## src/rtl/trigger_capture.sv

```systemverilog
// Double-banked oscilloscope trace capture: rising-edge or timeout trigger fills the
// back bank, and the display swaps banks only on frame_start once a full trace is ready.
module trigger_capture #(
  parameter int DEPTH   = 64,
  parameter int DATA_W  = 8,
  parameter int TIMEOUT = 4096
) (
  input  logic                     clk,
  input  logic                     reset,
  input  logic [DATA_W-1:0]        adc_data,
  input  logic                     adc_valid,
  input  logic [DATA_W-1:0]        trig_level,
  input  logic                     trig_auto,
  input  logic                     frame_start,
  input  logic [$clog2(DEPTH)-1:0] rd_addr,
  output logic [DATA_W-1:0]        rd_data,
  output logic                     frame_valid,
  output logic [1:0]               state
);

  localparam int AW = $clog2(DEPTH);
  localparam int CW = $clog2(TIMEOUT + 1);
  localparam logic [AW-1:0] PTR_LAST = AW'(DEPTH - 1);
  localparam logic [CW-1:0] TO_LAST  = CW'(TIMEOUT - 1);

  typedef enum logic [1:0] {
    ARMED   = 2'd0,
    CAPTURE = 2'd1,
    DONE    = 2'd2
  } state_t;

  state_t              cur_state, nxt_state;
  logic                front_bank;
  logic [AW-1:0]       wr_ptr;
  logic [CW-1:0]       to_cnt;
  logic [DATA_W-1:0]   prev;
  logic                prev_valid;

  logic                we;
  logic                swap;
  logic [AW-1:0]       wr_idx;
  logic                level_hit;
  logic                auto_hit;

  // Both banks live in one array; the bank select is the top address bit.
  logic [DATA_W-1:0]   mem [2*DEPTH];

  assign state     = cur_state;
  assign level_hit = prev_valid && (prev < trig_level) && (adc_data >= trig_level);
  assign auto_hit  = trig_auto && (to_cnt == TO_LAST);

  always_ff @(posedge clk) begin
    if (reset) cur_state <= ARMED;
    else       cur_state <= nxt_state;
  end

  // NOTE: every output of this block is assigned a default first so no latch is inferred.
  always_comb begin
    nxt_state = cur_state;
    we        = 1'b0;
    swap      = 1'b0;
    wr_idx    = wr_ptr;
    unique case (cur_state)
      ARMED: begin
        if (adc_valid && (level_hit || auto_hit)) begin
          nxt_state = CAPTURE;
          we        = 1'b1;
          wr_idx    = '0;
        end
      end
      CAPTURE: begin
        if (adc_valid) begin
          we = 1'b1;
          if (wr_ptr == PTR_LAST) nxt_state = DONE;
        end
      end
      DONE: begin
        if (frame_start) begin
          nxt_state = ARMED;
          swap      = 1'b1;
        end
      end
      default: nxt_state = ARMED;
    endcase
  end

  // NOTE: sequential state uses non-blocking assignments so every register sees pre-edge values.
  always_ff @(posedge clk) begin
    if (reset) begin
      front_bank  <= 1'b0;
      frame_valid <= 1'b0;
      wr_ptr      <= '0;
      to_cnt      <= '0;
      prev        <= '0;
      prev_valid  <= 1'b0;
    end else begin
      if (swap) begin
        front_bank  <= ~front_bank;
        frame_valid <= 1'b1;
        wr_ptr      <= '0;
        to_cnt      <= '0;
      end
      if (we) wr_ptr <= wr_idx + AW'(1);
      // Edge history only counts while armed, so the first sample after arming never triggers.
      if (cur_state == ARMED) begin
        if (adc_valid) begin
          prev       <= adc_data;
          prev_valid <= 1'b1;
          if (to_cnt != TO_LAST) to_cnt <= to_cnt + CW'(1);
        end
      end else begin
        prev_valid <= 1'b0;
      end
    end
  end

  // NOTE: the trace RAM is deliberately not reset; only control state is.
  always_ff @(posedge clk) begin
    if (we) mem[{~front_bank, wr_idx}] <= adc_data;
  end

  always_ff @(posedge clk) begin
    if (reset) rd_data <= '0;
    else       rd_data <= mem[{front_bank, rd_addr}];
  end

endmodule

```

## config.mk

```make
export PLATFORM = ihp-sg13g2
export DESIGN_NAME = trigger_capture
export DESIGN_NICKNAME = d
export VERILOG_FILES = /design/src/rtl/trigger_capture.sv
export SDC_FILE = /design/constraint.sdc
export NUM_CORES = 1
export LEC_CHECK = 0
export BUFFER_PORTS_ARGS = -buffer_cell sg13g2_buf_2
export CAP_MARGIN = 20
export CORE_MARGIN = 22
export CORE_UTILIZATION = 38
export DETAILED_ROUTE_END_ITERATION = 6
export PLACE_DENSITY = 0.6
export SLEW_MARGIN = 20
export SYNTH_ARGS = -nofsm -noshare
export SYNTH_HDL_FRONTEND = slang
export SYNTH_SLANG_ARGS = --single-unit
```

## constraint.sdc

```tcl
create_clock -name clk -period 2.3 [get_ports clk]
set_input_delay 0.345 -clock clk [delete_from_list [all_inputs] [get_ports clk]]
set_output_delay 0.345 -clock clk [all_outputs]
set_load 0.005 [all_outputs]
```

* Word-level counts from Yosys, hierarchy flattened
Memories as Yosys holds them, arrays and structs flattened. A register that Yosys moved wholly into a read port is not among the register bits.
Index checks and enable logic that the tools add are counted.
** Word-level totals
- Bits in registers :: 32
- Memory bits (writable) :: 1024
- Input port bits :: 27
- Output and inout port bits :: 11
- Word-level logic and storage cells :: 53
- Memories :: 1
** Memory list
- mem :: depth 128, bits a word 8, read ports 1, clocked after Yosys merged registers in 1, write ports 1, line 46 : logic [DATA_W-1:0] mem [2*DEPTH];
** Cells by class
- Add/subtract/negate cells :: 2
- Order comparisons :: 2
- Eq/ne operators :: 9
- Muxes and demuxes :: 20
- Bitwise gates (word level) :: 2
- Reductions and logical operators :: 10
** Operators by type and width (number)
- 2-to-1 mux 13 bit :: 4
- 2-to-1 mux 6 bit :: 4
- adder 13 x 1 -> 13 bit, second input constant :: 1
- == test 13 x 12 -> 1 bit, second input constant :: 1
- inequality test 13 x 12 -> 1 bit, second input constant :: 1
- >= comparator 8 bit :: 1
- less-than comparator 8 bit :: 1
- 2-to-1 mux 2 bit :: 4
- inequality test 2 bit, second input constant :: 4
- adder 6 x 1 -> 6 bit, second input constant :: 1
- == test 6 bit, second input constant :: 1
- 2-to-1 mux 1 bit :: 6
- one-hot mux 2 bit (3 select lines) :: 1
- logical AND 1 bit :: 4
- AND reduction 4 bit :: 1
- == test 2 x 1 -> 1 bit, second input constant :: 1
- == test 2 bit, second input constant :: 1
- zero test 2 bit :: 1
- inverter 1 bit :: 2
- one-hot mux 1 bit (2 select lines) :: 1
- AND reduction 2 bit :: 1
- nonzero test 2 bit :: 1
- OR reduction 2 bit :: 1
- logical OR 1 bit :: 1

* Logic depth before layout (Yosys ltp)
Gate-level depths: netlist of the first run.
- Depth after elaboration :: 9
- Gate-level depth with buffers :: 14
- Gate-level depth less buffers :: 7

* Worst setup path before layout of the first run
OpenSTA, ideal clock, no wires.
- Path type :: input to register
- Start point :: input port rd_addr[2]
- End point :: register rd_data[6], read port of mem
- Arrival time :: 1565 ps
- Slack :: 614 ps
- Stages on the path :: 8
- Buffers on the path :: 3
- Cell sequence :: buf_2 buf_2 buf_2 mux4_1 mux4_1 a22oi_1 nor2b_1 or3_1
** RTL lines
- from (decl) :: line 15 : input logic [$clog2(DEPTH)-1:0] rd_addr,
- to (decl) :: line 16 : output logic [DATA_W-1:0] rd_data,

* Worst setup path after layout of the first run
- Start point :: register cur_state[0] (netlist: state[0])
- End point :: memory mem[49][0]
** Between the ends
- Longest elaborated chain between the ends :: 4
- Elaborated cells between the ends (all ways) :: 6
** Ends and longest elaborated chain
- from (decl) :: line 32 : state_t cur_state, nxt_state;
- from (signal assigned) :: line 54 : else cur_state <= nxt_state;
- == test 2 x 1 -> 1 bit or zero test 2 bit (tied branches) :: line 63 : unique case (cur_state)
- one-hot mux 1 bit (2 select lines) :: line 63
- 2-to-1 mux 1 bit :: line 119 : if (we) mem[{~front_bank, wr_idx}] <= adc_data;
- 2-to-1 mux 1 bit (implied by the code) :: line 119
- to (decl) :: line 46
Parallel ways exist; a longest one is shown, timed or not.

==> results of run 1 <==
-- final cells by class --
| cell class | count | share of cell area |
|---|---|---|
| Timing Repair Buffer | 657 | 0.05450 |
| Inverter | 23 | 0.001166 |
| Multi-Input combinational cell | 2318 | 0.3169 |
| Tie cell | 1064 | 0.07091 |
| Sequential cell | 1064 | 0.4787 |
| Clock buffer | 187 | 0.07789 |
-- registers in the layout, summed over array words and instances, names as in the netlist --
| register | flops |
|---|---|
| prev | 8 |
| frame_valid | 1 |
| mem | 1024 |
| rd_data | 8 |
| wr_ptr | 6 |
| prev_valid | 1 |
| front_bank | 1 |
| state | 2 |
| to_cnt | 13 |
-- layer usage --
layer | part of all wire | GRT usage | up-vias
Metal1 | - | - | 16740
Metal2 | 0.50 | 0.2002 | 15270
Metal3 | 0.48 | 0.1519 | 465
Metal5 | 0.0015 | 0.0003291 | -
Metal4 | 0.020 | 0.001373 | 12
-- power by group through the flow --
stage / Sequential, W / Combinational [W] / Clock, W
2_1_floorplan: 0.0255 / 0.00123 / 0
3_3_place_gp: 0.0256 / 0.00172 / 0
3_5_place_dp: 0.0256 / 0.00172 / 0
4_1_cts: 0.0254 / 0.00173 / 0.0178
5_1_grt: 0.0254 / 0.00189 / 0.0185
6_report: 0.0254 / 0.00175 / 0.0177
-- kinds of logic (layout without fill, tap and decap cells) --
| logic type | count (synthesis) | in the layout | synth area share |
|---|---|---|---|
| other cells | 1 | 1064 | 0.00007963 |
| mux | 967 | 967 | 0.2505 |
| buf+inv | 448 | 867 | 0.04943 |
| simple gates | 808 | 808 | 0.07125 |
| compound gates | 540 | 540 | 0.05629 |
| flops | 1064 | 1064 | 0.5719 |
| xor+xnor | 3 | 3 | 0.0004778 |
-- worst reg2reg max path: cells and delay by family, from the launching register on --
| kind | cells | stage delay, ns |
|---|---|---|
| buffers and inverters | 3 | 0.59 |
| flip-flops | 1 | 0.26 |
| AND/OR/NAND/NOR | 4 | 0.85 |
| multiplexers | 1 | 0.15 |
-- metrics by stage --
stage / total power, W / hold WS, ns
2_1_floorplan: 0.02677 / 0.2618
3_3_place_gp: 0.02730 / 0.2704
3_5_place_dp: 0.02730 / 0.2753
4_1_cts: 0.04492 / 0.009052
5_1_grt: 0.04580 / 0.02388
6_report: 0.04485 / 0.1431
-- cell usage after synthesis --
cell         n
xnor2_1      3
buf_2      127
and3_1       4
nor2_1      54
tiehi        1
mux4_1     265
nor2_2       3
nor3_2       3
and2_2       1
buf_16       2
o21ai_1    397
inv_1       22
nand3b_1     5
inv_2        1
and4_1       2
buf_1      185
nand3_1     28
nand2b_1    35
a22oi_1     65
buf_4       91
or2_1        7
a21oi_1     55
a21o_1       5
a221oi_1    18
nand2_2      4
nand4_1     14
or3_1        3
buf_8       20
dfrbpq_1  1064
nand2_1    515
or4_1        3
nor2b_1     49
nor4_1      12
mux2_1     702
nor3_1      31
nor2b_2      1
and2_1      31
nor4_2       3
-- final timing paths --
kind | endpoint | cells after the start | slack [ns] | startpoint
setup / recovery | mem[49][0] | 8 | 0.33 | state[0]
hold / removal | prev_valid | 3 | 0.14 | adc_valid
setup reg to reg | mem[49][0] | 8 | 0.33 | state[0]
hold reg to reg | mem[45][2] | 2 | 0.28 | mem[45][2]
==> flow_summary.toml, run 1 <==
[critical_path]
worst-path-max-fanout = 8
crit_chain = "inv_1 -> or2_1 -> nor3_2 -> and2_1 -> buf_2 -> nand2_1 -> buf_2 -> mux2_1"
path_class = "reg -> reg"
end_kind = "register"
startpoint_type = "register"
arrival_ns = 2.26
path_buf_inv = 3
cp_top_family = "simple AND/OR/NAND/NOR gates"
worst_ep_required_time_ns = 2.59
cp_slowest_cell = "dfrbpq_1"
cpMostUsedCell = "buf_2"
slowest_delay_ns = 0.26

[layout]
diodes = 0
seqCellArea_sq_um = 52120
finish.utilization = 0.4561
layout-drive-gt1-share = 0.07642
area_growth_pct = 19.48
multi_input_area_sq_um = 34500
design_area_sq_um = 108900
num-nets-final = 5337
fillers = 13250
mostFrequentLayoutCells = "1,064 x dfrbpq_1, 1,064 x tiehi, 702 x mux2_1, 515 x nand2_1, 454 x buf_1"
fin_cells = 5313

[placement]
dp.cells = 5126
place_area_sq_um = 100400
portBuffers = 37
hpwl_um = 150000
place.gp.congestion = 0.4778
dp_slack_ns = 0.01223

[sta]
min_period_ns = 1.971
relSlewSlack = 0.8133
setup_slack_ns = 0.3288
fin_tns_setup_ns = 0
fmax_mhz = 507.3
drv_fanout = 1
maxSlewViolCount = 0
hold_viol = 0
fin_crit_sh = 0.8570
finClkSkew_ns = 0.02041
worst_pin_slew_ns = 0.4681
setup_viol = 0
rsz0062_at_grt = "no"

[clocking]
cts_sinks = 1064
clk_pin_slew_ns = 0.02
h-tree-depth = 5
clock-root-buffer = "buf_16"
cts_tree = "built"
ctsResizeCount = 0
cts_made_buffers = 182
clk_latency_ns = 0.42
cts_setup_buffers = 0
clockBufferDepth = 4
holdBufCountCts = 0

[synthesis]
ys_seq_area_frac = 0.5719
yosys-top-cells-area = "dfrbpq_1 57%, mux2_1 14%, mux4_1 11%"
syn_inst = 3831
synth.distinct_cells = 38
synth-seq-cells = 1064
netlist_area_sq_um = 91140
yosysWarnings = 1
syn_area_per_cell_sq_um = 23.79
yosysTopAreaCell = "dfrbpq_1"
synth_top_cell_area_share = 0.5719

[power_and_ir_drop]
powerDensity_nw_per_um2 = 411.9
switching_power_w = 0.006922
swShare = 0.1543
pwr-share-comb = 0.039
p_leak_nw = 8836
p_seq_frac = 0.566
p_clk_frac = 0.395
ir_drop_mv = 6.621
p_int_w = 0.03792

[routing]
via_per_inst = 6.114
drt_iter0_drc = 1422
wirelength_metal2_um = 98580
metal4_length_um = 3864
vias = 32480
ant_nets = 0
wire_per_inst_um = 36.90
totalWireLength_um = 196100
firstDrtPassIters = 5
drc = 0
route.metal3.wl_um = 93310

[floorplanning]
taps = 0
die_w_um = 533.7
design.die.area_sq_um = 284900
start_util = 0.3818
die_h_um = 533.7
rows = 129
pin_count = 38
core_area_sq_um = 238700

[grt]
gr-total-overflow = 0
track_usage = 0.08741
grt_pass1_vias = 34550
antenna_found_initial = 2
grt_max_degree = 17
grt_pass1_wl_um = 283100

[flow_run]
maxCapViolations = 0

[worst_hold_path]
hold_class = "in -> reg"

[status]
violations = "max-fanout violations"
status = "complete, but fails checks"
Power figures use the tool's default switching activity.
==> run 2: changes to the inputs <==
--- a/config.mk
+++ b/config.mk
@@ -7,10 +7,11 @@
 export LEC_CHECK = 0
 export BUFFER_PORTS_ARGS = -buffer_cell sg13g2_buf_2
 export CAP_MARGIN = 20
+export CORE_ASPECT_RATIO = 1.2
 export CORE_MARGIN = 22
-export CORE_UTILIZATION = 38
+export CORE_UTILIZATION = 55
 export DETAILED_ROUTE_END_ITERATION = 6
-export PLACE_DENSITY = 0.6
+export PLACE_DENSITY = 0.8
 export SLEW_MARGIN = 20
 export SYNTH_ARGS = -nofsm -noshare
 export SYNTH_HDL_FRONTEND = slang
==> run 2 against run 1 <==
Non-clock buffer count decreased by 35. Global-route usage grew 3.1 points. Worst setup slack lost 0.061 ns. Via count is 5.9% higher. The run still ends with max-fanout violations unresolved. Sequential power is essentially flat. Total power is 0.43% lower. Final cell count shrank 0.66%. Utilization grew 20 points.
==> flow_summary.toml, run 2 (synthesis gave the netlist of run 1 again) <==
[layout]
regMostFlops = "mem"
mostFrequentLayoutCells = "1,064 x dfrbpq_1, 1,064 x tiehi, 702 x mux2_1, 515 x nand2_1, 418 x buf_1"
layout-drive-gt1-share = 0.07711
num-nets-final = 5302
reg.largest.list = "mem: 1024 flops, to_cnt: 13 flops"
area_growth_pct = 19.11
largest_reg_flops = 1024
fin_cells = 5278
diodes = 0
design_area_sq_um = 108600

[power_and_ir_drop]
p_int_w = 0.03792
swShare = 0.1510
switching_power_w = 0.006743
ir_drop_mv = 15.18
p_clk_frac = 0.393
p_seq_frac = 0.568
pwr-share-comb = 0.039
p_leak_nw = 4320
powerDensity_nw_per_um2 = 411.4

[sta]
maxSlewViolCount = 0
finClkSkew_ns = 0.01553
fin_crit_sh = 0.8838
finalHoldWorstSlack_ns = 0.1465
min_period_ns = 2.033
fin_tns_setup_ns = 0
drv_fanout = 1
worst_pin_slew_ns = 0.5659
relSlewSlack = 0.7743
setup_viol = 0
hold_viol = 0
fmax_mhz = 492.0
rsz0062_at_grt = "no"

[grt]
grt_max_degree = 17
antenna_found_initial = 1
grt_pass1_vias = 34650
gr-total-overflow = 0
grt_pass1_wl_um = 278900
track_usage = 0.1189

[critical_path]
worst-path-max-fanout = 8
end_kind = "register"
r2r_slack_ns = 0.27
arrival_ns = 2.32
path_class = "reg -> reg"
startpoint_type = "register"
worst_ep_required_time_ns = 2.59

[routing]
drt_iter0_drc = 2335
totalWireLength_um = 190800
drc = 0
via_per_inst = 6.520
vias = 34410
wire_per_inst_um = 36.15
ant_nets = 0
firstDrtPassIters = 5

[status]
violations = "max-fanout violations"
status = "complete, but fails checks"

[floorplanning]
rows = 117
taps = 0
die_h_um = 489.9
core_area_sq_um = 164300
pin_count = 38
die_w_um = 415.6
design.die.area_sq_um = 203600
start_util = 0.5547

[worst_hold_path]
hold_class = "in -> reg"

[clocking]
clk_latency_ns = 0.42
holdBufCountCts = 0
clockBufferDepth = 4
clock-root-buffer = "buf_16"
h-tree-depth = 5
cts_tree = "built"
cts_sinks = 1064
clk_pin_slew_ns = 0.02
ctsResizeCount = 0
cts_made_buffers = 182
cts_setup_buffers = 0

[placement]
place.gp.congestion = 0.4961
dp.cells = 5091
place_area_sq_um = 100100
portBuffers = 37
hpwl_um = 143500

[flow_run]
maxCapViolations = 0
## run 2: metal layers
| metal | global-route usage | wire [um] | up-vias | share of wire |
|---|---|---|---|---|
| Metal5 | 0 | 289 | - | 0.0015 |
| Metal4 | 0.008755 | 11000 | 33 | 0.058 |
| Metal3 | 0.1793 | 79570 | 1260 | 0.42 |
| Metal2 | 0.2995 | 99920 | 16450 | 0.52 |
| Metal1 | - | - | 16670 | - |
## run 2: per-stage QoR
stage | util | total power (W) | setup slack [ns]
3_3_place_gp | 0.6091 | 0.02722 | 0.1239
4_1_cts | 0.6607 | 0.04456 | 0.3473
2_1_floorplan | - | 0.02677 | 0.6143
6_report | 0.6607 | 0.04466 | 0.2674
3_5_place_dp | 0.6091 | 0.02725 | 0.1233
5_1_grt | 0.6607 | 0.04540 | 0.1814
## run 2: area by class of cell
type | count | area (sq um)
multi-input cells | 2318 | 34500
inverters | 23 | 127.0
clock buffers | 187 | 8482
repair buffers | 622 | 5597
tie cells | 1064 | 7722
flip-flops and latches | 1064 | 52120
fillers | 6900 | 55750
## run 2: final timing paths
check / startpoint / cells past startpoint / end
worst max-delay path: state[0] / 7 / mem[0][0]
worst min-delay path: adc_valid / 3 / prev_valid
worst max register to register: state[0] / 7 / mem[0][0]
worst min register to register: mem[100][5] / 2 / mem[100][5]
## run 2: power by group through the flow
| stage | clock network [W] | logic (W) | registers (W) |
|---|---|---|---|
| floorplan | 0 | 0.00123 | 0.0255 |
| global placement | 0 | 0.00165 | 0.0256 |
| detailed placement | 0 | 0.00167 | 0.0256 |
| CTS | 0.0175 | 0.00168 | 0.0254 |
| global route | 0.0182 | 0.00186 | 0.0254 |
| finish | 0.0175 | 0.00174 | 0.0254 |
## run 2: critical path: stages (launching register included)
cell      delay, ns
dfrbpq_1       0.26
inv_1          0.13
or2_1          0.22
nor4_1         0.42
buf_2          0.30
a221oi_1       0.11
buf_1          0.28
mux2_1         0.20
==> run 3: changes to the inputs <==
--- a/config.mk
+++ b/config.mk
@@ -11,6 +11,7 @@
 export CORE_MARGIN = 22
 export CORE_UTILIZATION = 55
 export DETAILED_ROUTE_END_ITERATION = 6
+export GPL_TIMING_DRIVEN = 0
 export PLACE_DENSITY = 0.8
 export SLEW_MARGIN = 20
 export SYNTH_ARGS = -nofsm -noshare
==> run 3 against run 2 <==
First-iteration DRC count rose by 88%. Sequential cell count is the same. The flow finishes with violations (max-fanout violations, negative setup slack). Clock skew shrank 0.0016 ns. Clock power about the same. Global-route usage increased by 4.8 points. Non-clock buffer count increased by 124. Worst setup slack got worse by 0.39 ns. Die area unchanged. Worst hold slack lost 0.0012 ns. Sequential share of layout area down 0.86 points.
==> flow_summary.toml, run 3 (synthesis gave the netlist of run 1 again) <==
[placement]
dp_slack_ns = -2.221
portBuffers = 22
place.gp.congestion = 0.5717
dp.cells = 5216
hpwl_um = 207700

[layout]
regMostFlops = "mem"
num-nets-final = 5426
finish.utilization = 0.6728
largest_reg_flops = 1024
diodes = 0
reg.largest.list = "mem: 1024 flops, to_cnt: 13 flops"
fin_cells = 5402
area_growth_pct = 21.29
layout-drive-gt1-share = 0.1051
mostFrequentLayoutCells = "1,064 x dfrbpq_1, 1,064 x tiehi, 702 x mux2_1, 508 x nand2_1, 397 x o21ai_1"

[clocking]
cts_tree = "built"
h-tree-depth = 5
clk_pin_slew_ns = 0.03
clockBufferDepth = 4
cts_setup_buffers = 0
clk_latency_ns = 0.42
holdBufCountCts = 0
cts_sinks = 1064
clock-root-buffer = "buf_16"
cts_made_buffers = 182

[routing]
totalWireLength_um = 268700
metal4_length_um = 36620
route.metal3.wl_um = 110600
wire_per_inst_um = 49.74
ant_nets = 0
wirelength_metal2_um = 117800
via_per_inst = 7.086
firstDrtPassIters = 6
drt_iter0_drc = 4381
vias = 38280
drc = 0

[sta]
hold_viol = 0
fin_crit_sh = 1.053
fmax_mhz = 412.9
setup_viol = 6
finalHoldWorstSlack_ns = 0.1453
drv_fanout = 1
relSlewSlack = 0.7370
worst_pin_slew_ns = 0.6594
finClkSkew_ns = 0.01394
rsz0062_at_grt = "no"
setup_slack_ns = -0.1219
min_period_ns = 2.422
maxSlewViolCount = 0

[power_and_ir_drop]
powerDensity_nw_per_um2 = 410.5
ir_drop_mv = 16.35
p_leak_nw = 4196
total_power_w = 0.04537

[status]
status = "complete, but fails checks"
violations = "max-fanout violations, negative setup slack"

[floorplanning]
rows = 117
pin_count = 38
taps = 0
die_w_um = 415.6
start_util = 0.5547
core_area_sq_um = 164300
design.die.area_sq_um = 203600
die_h_um = 489.9

[critical_path]
startpoint_type = "input port"
arrival_ns = 2.64
reg2reg_from = "front_bank"
end_kind = "register"
worst-path-max-fanout = 8
crit_chain = "buf_4 -> buf_2 -> buf_1 -> buf_2 -> buf_2 -> buf_1 -> a21oi_1 -> a22oi_1 -> nand4_1 -> o21ai_1"
cpMostUsedCell = "buf_2"
cp_slowest_cell = "buf_1"
slowest_delay_ns = 0.36
path_class = "in -> reg"
worst_ep_required_time_ns = 2.52
worstSetupStartpoint = "rd_addr[0]"

[flow_run]
maxCapViolations = 0

[grt]
antenna_found_initial = 3
grt_pass1_vias = 36260
gr-total-overflow = 0
track_usage = 0.1666
grt_max_degree = 17
grt_pass1_wl_um = 359000

[worst_hold_path]
hold_start = "adc_valid"
hold_class = "in -> reg"
## run 3: repair_timing
item / 4_1_cts / 5_1_grt
pin swaps: 6 / 5
setup endpoints to repair: 273 / 339
gates resized for setup: 155 / 38
## run 3: worst max-delay path, delay by kind of cell
family,cells,cell delay (ns)
buffers and inverters,6,1.40
AOI/OAI and AO/OA,3,0.69
and+or+nand+nor,1,0.20
## run 3: stage by stage
stage                     instance area, sq um  TNS (ns)
after CTS                               110400         0
final                                   110500   -0.3490
after floorplan                          98860         0
after global routing                    110500         0
after global placement                   99060    -4.570
after detailed placement                101200    -88.70
## run 3: power by group
group	switching, W	total (W)	internal, W
sequential	0.0000826	0.0254	0.0253
clock	0.00595	0.0178	0.0118
combinational	0.00136	0.00220	0.000839
total	0.00739	0.0454	0.0380
## run 3: layout make-up
class                           count  area [sq um]
Fill cell                        6921         53770
Sequential cell                  1064         52120
Multi-Input combinational cell   2318         34570
Clock buffer                      187          8482
Tie cell                         1064          7722
Buffer                            425          4534
Timing Repair Buffer              321          2981
Inverter                           23         128.8
## run 3: routing by layer
layer   part of all wire  GRT usage  vias up
Metal1                 -          -    16960
Metal2              0.44     0.3781    18470
Metal3              0.41     0.2500     2661
Metal4              0.14    0.04872      191
Metal5             0.014   0.005456        -
## run 3: final timing paths
check	endpoint	slack, ns	depth (start not counted)
min	prev_valid	0.15	3
max reg2reg	rd_data[3]	0.02	12
max	rd_data[5]	-0.12	10
min reg2reg	mem[104][5]	0.28	2
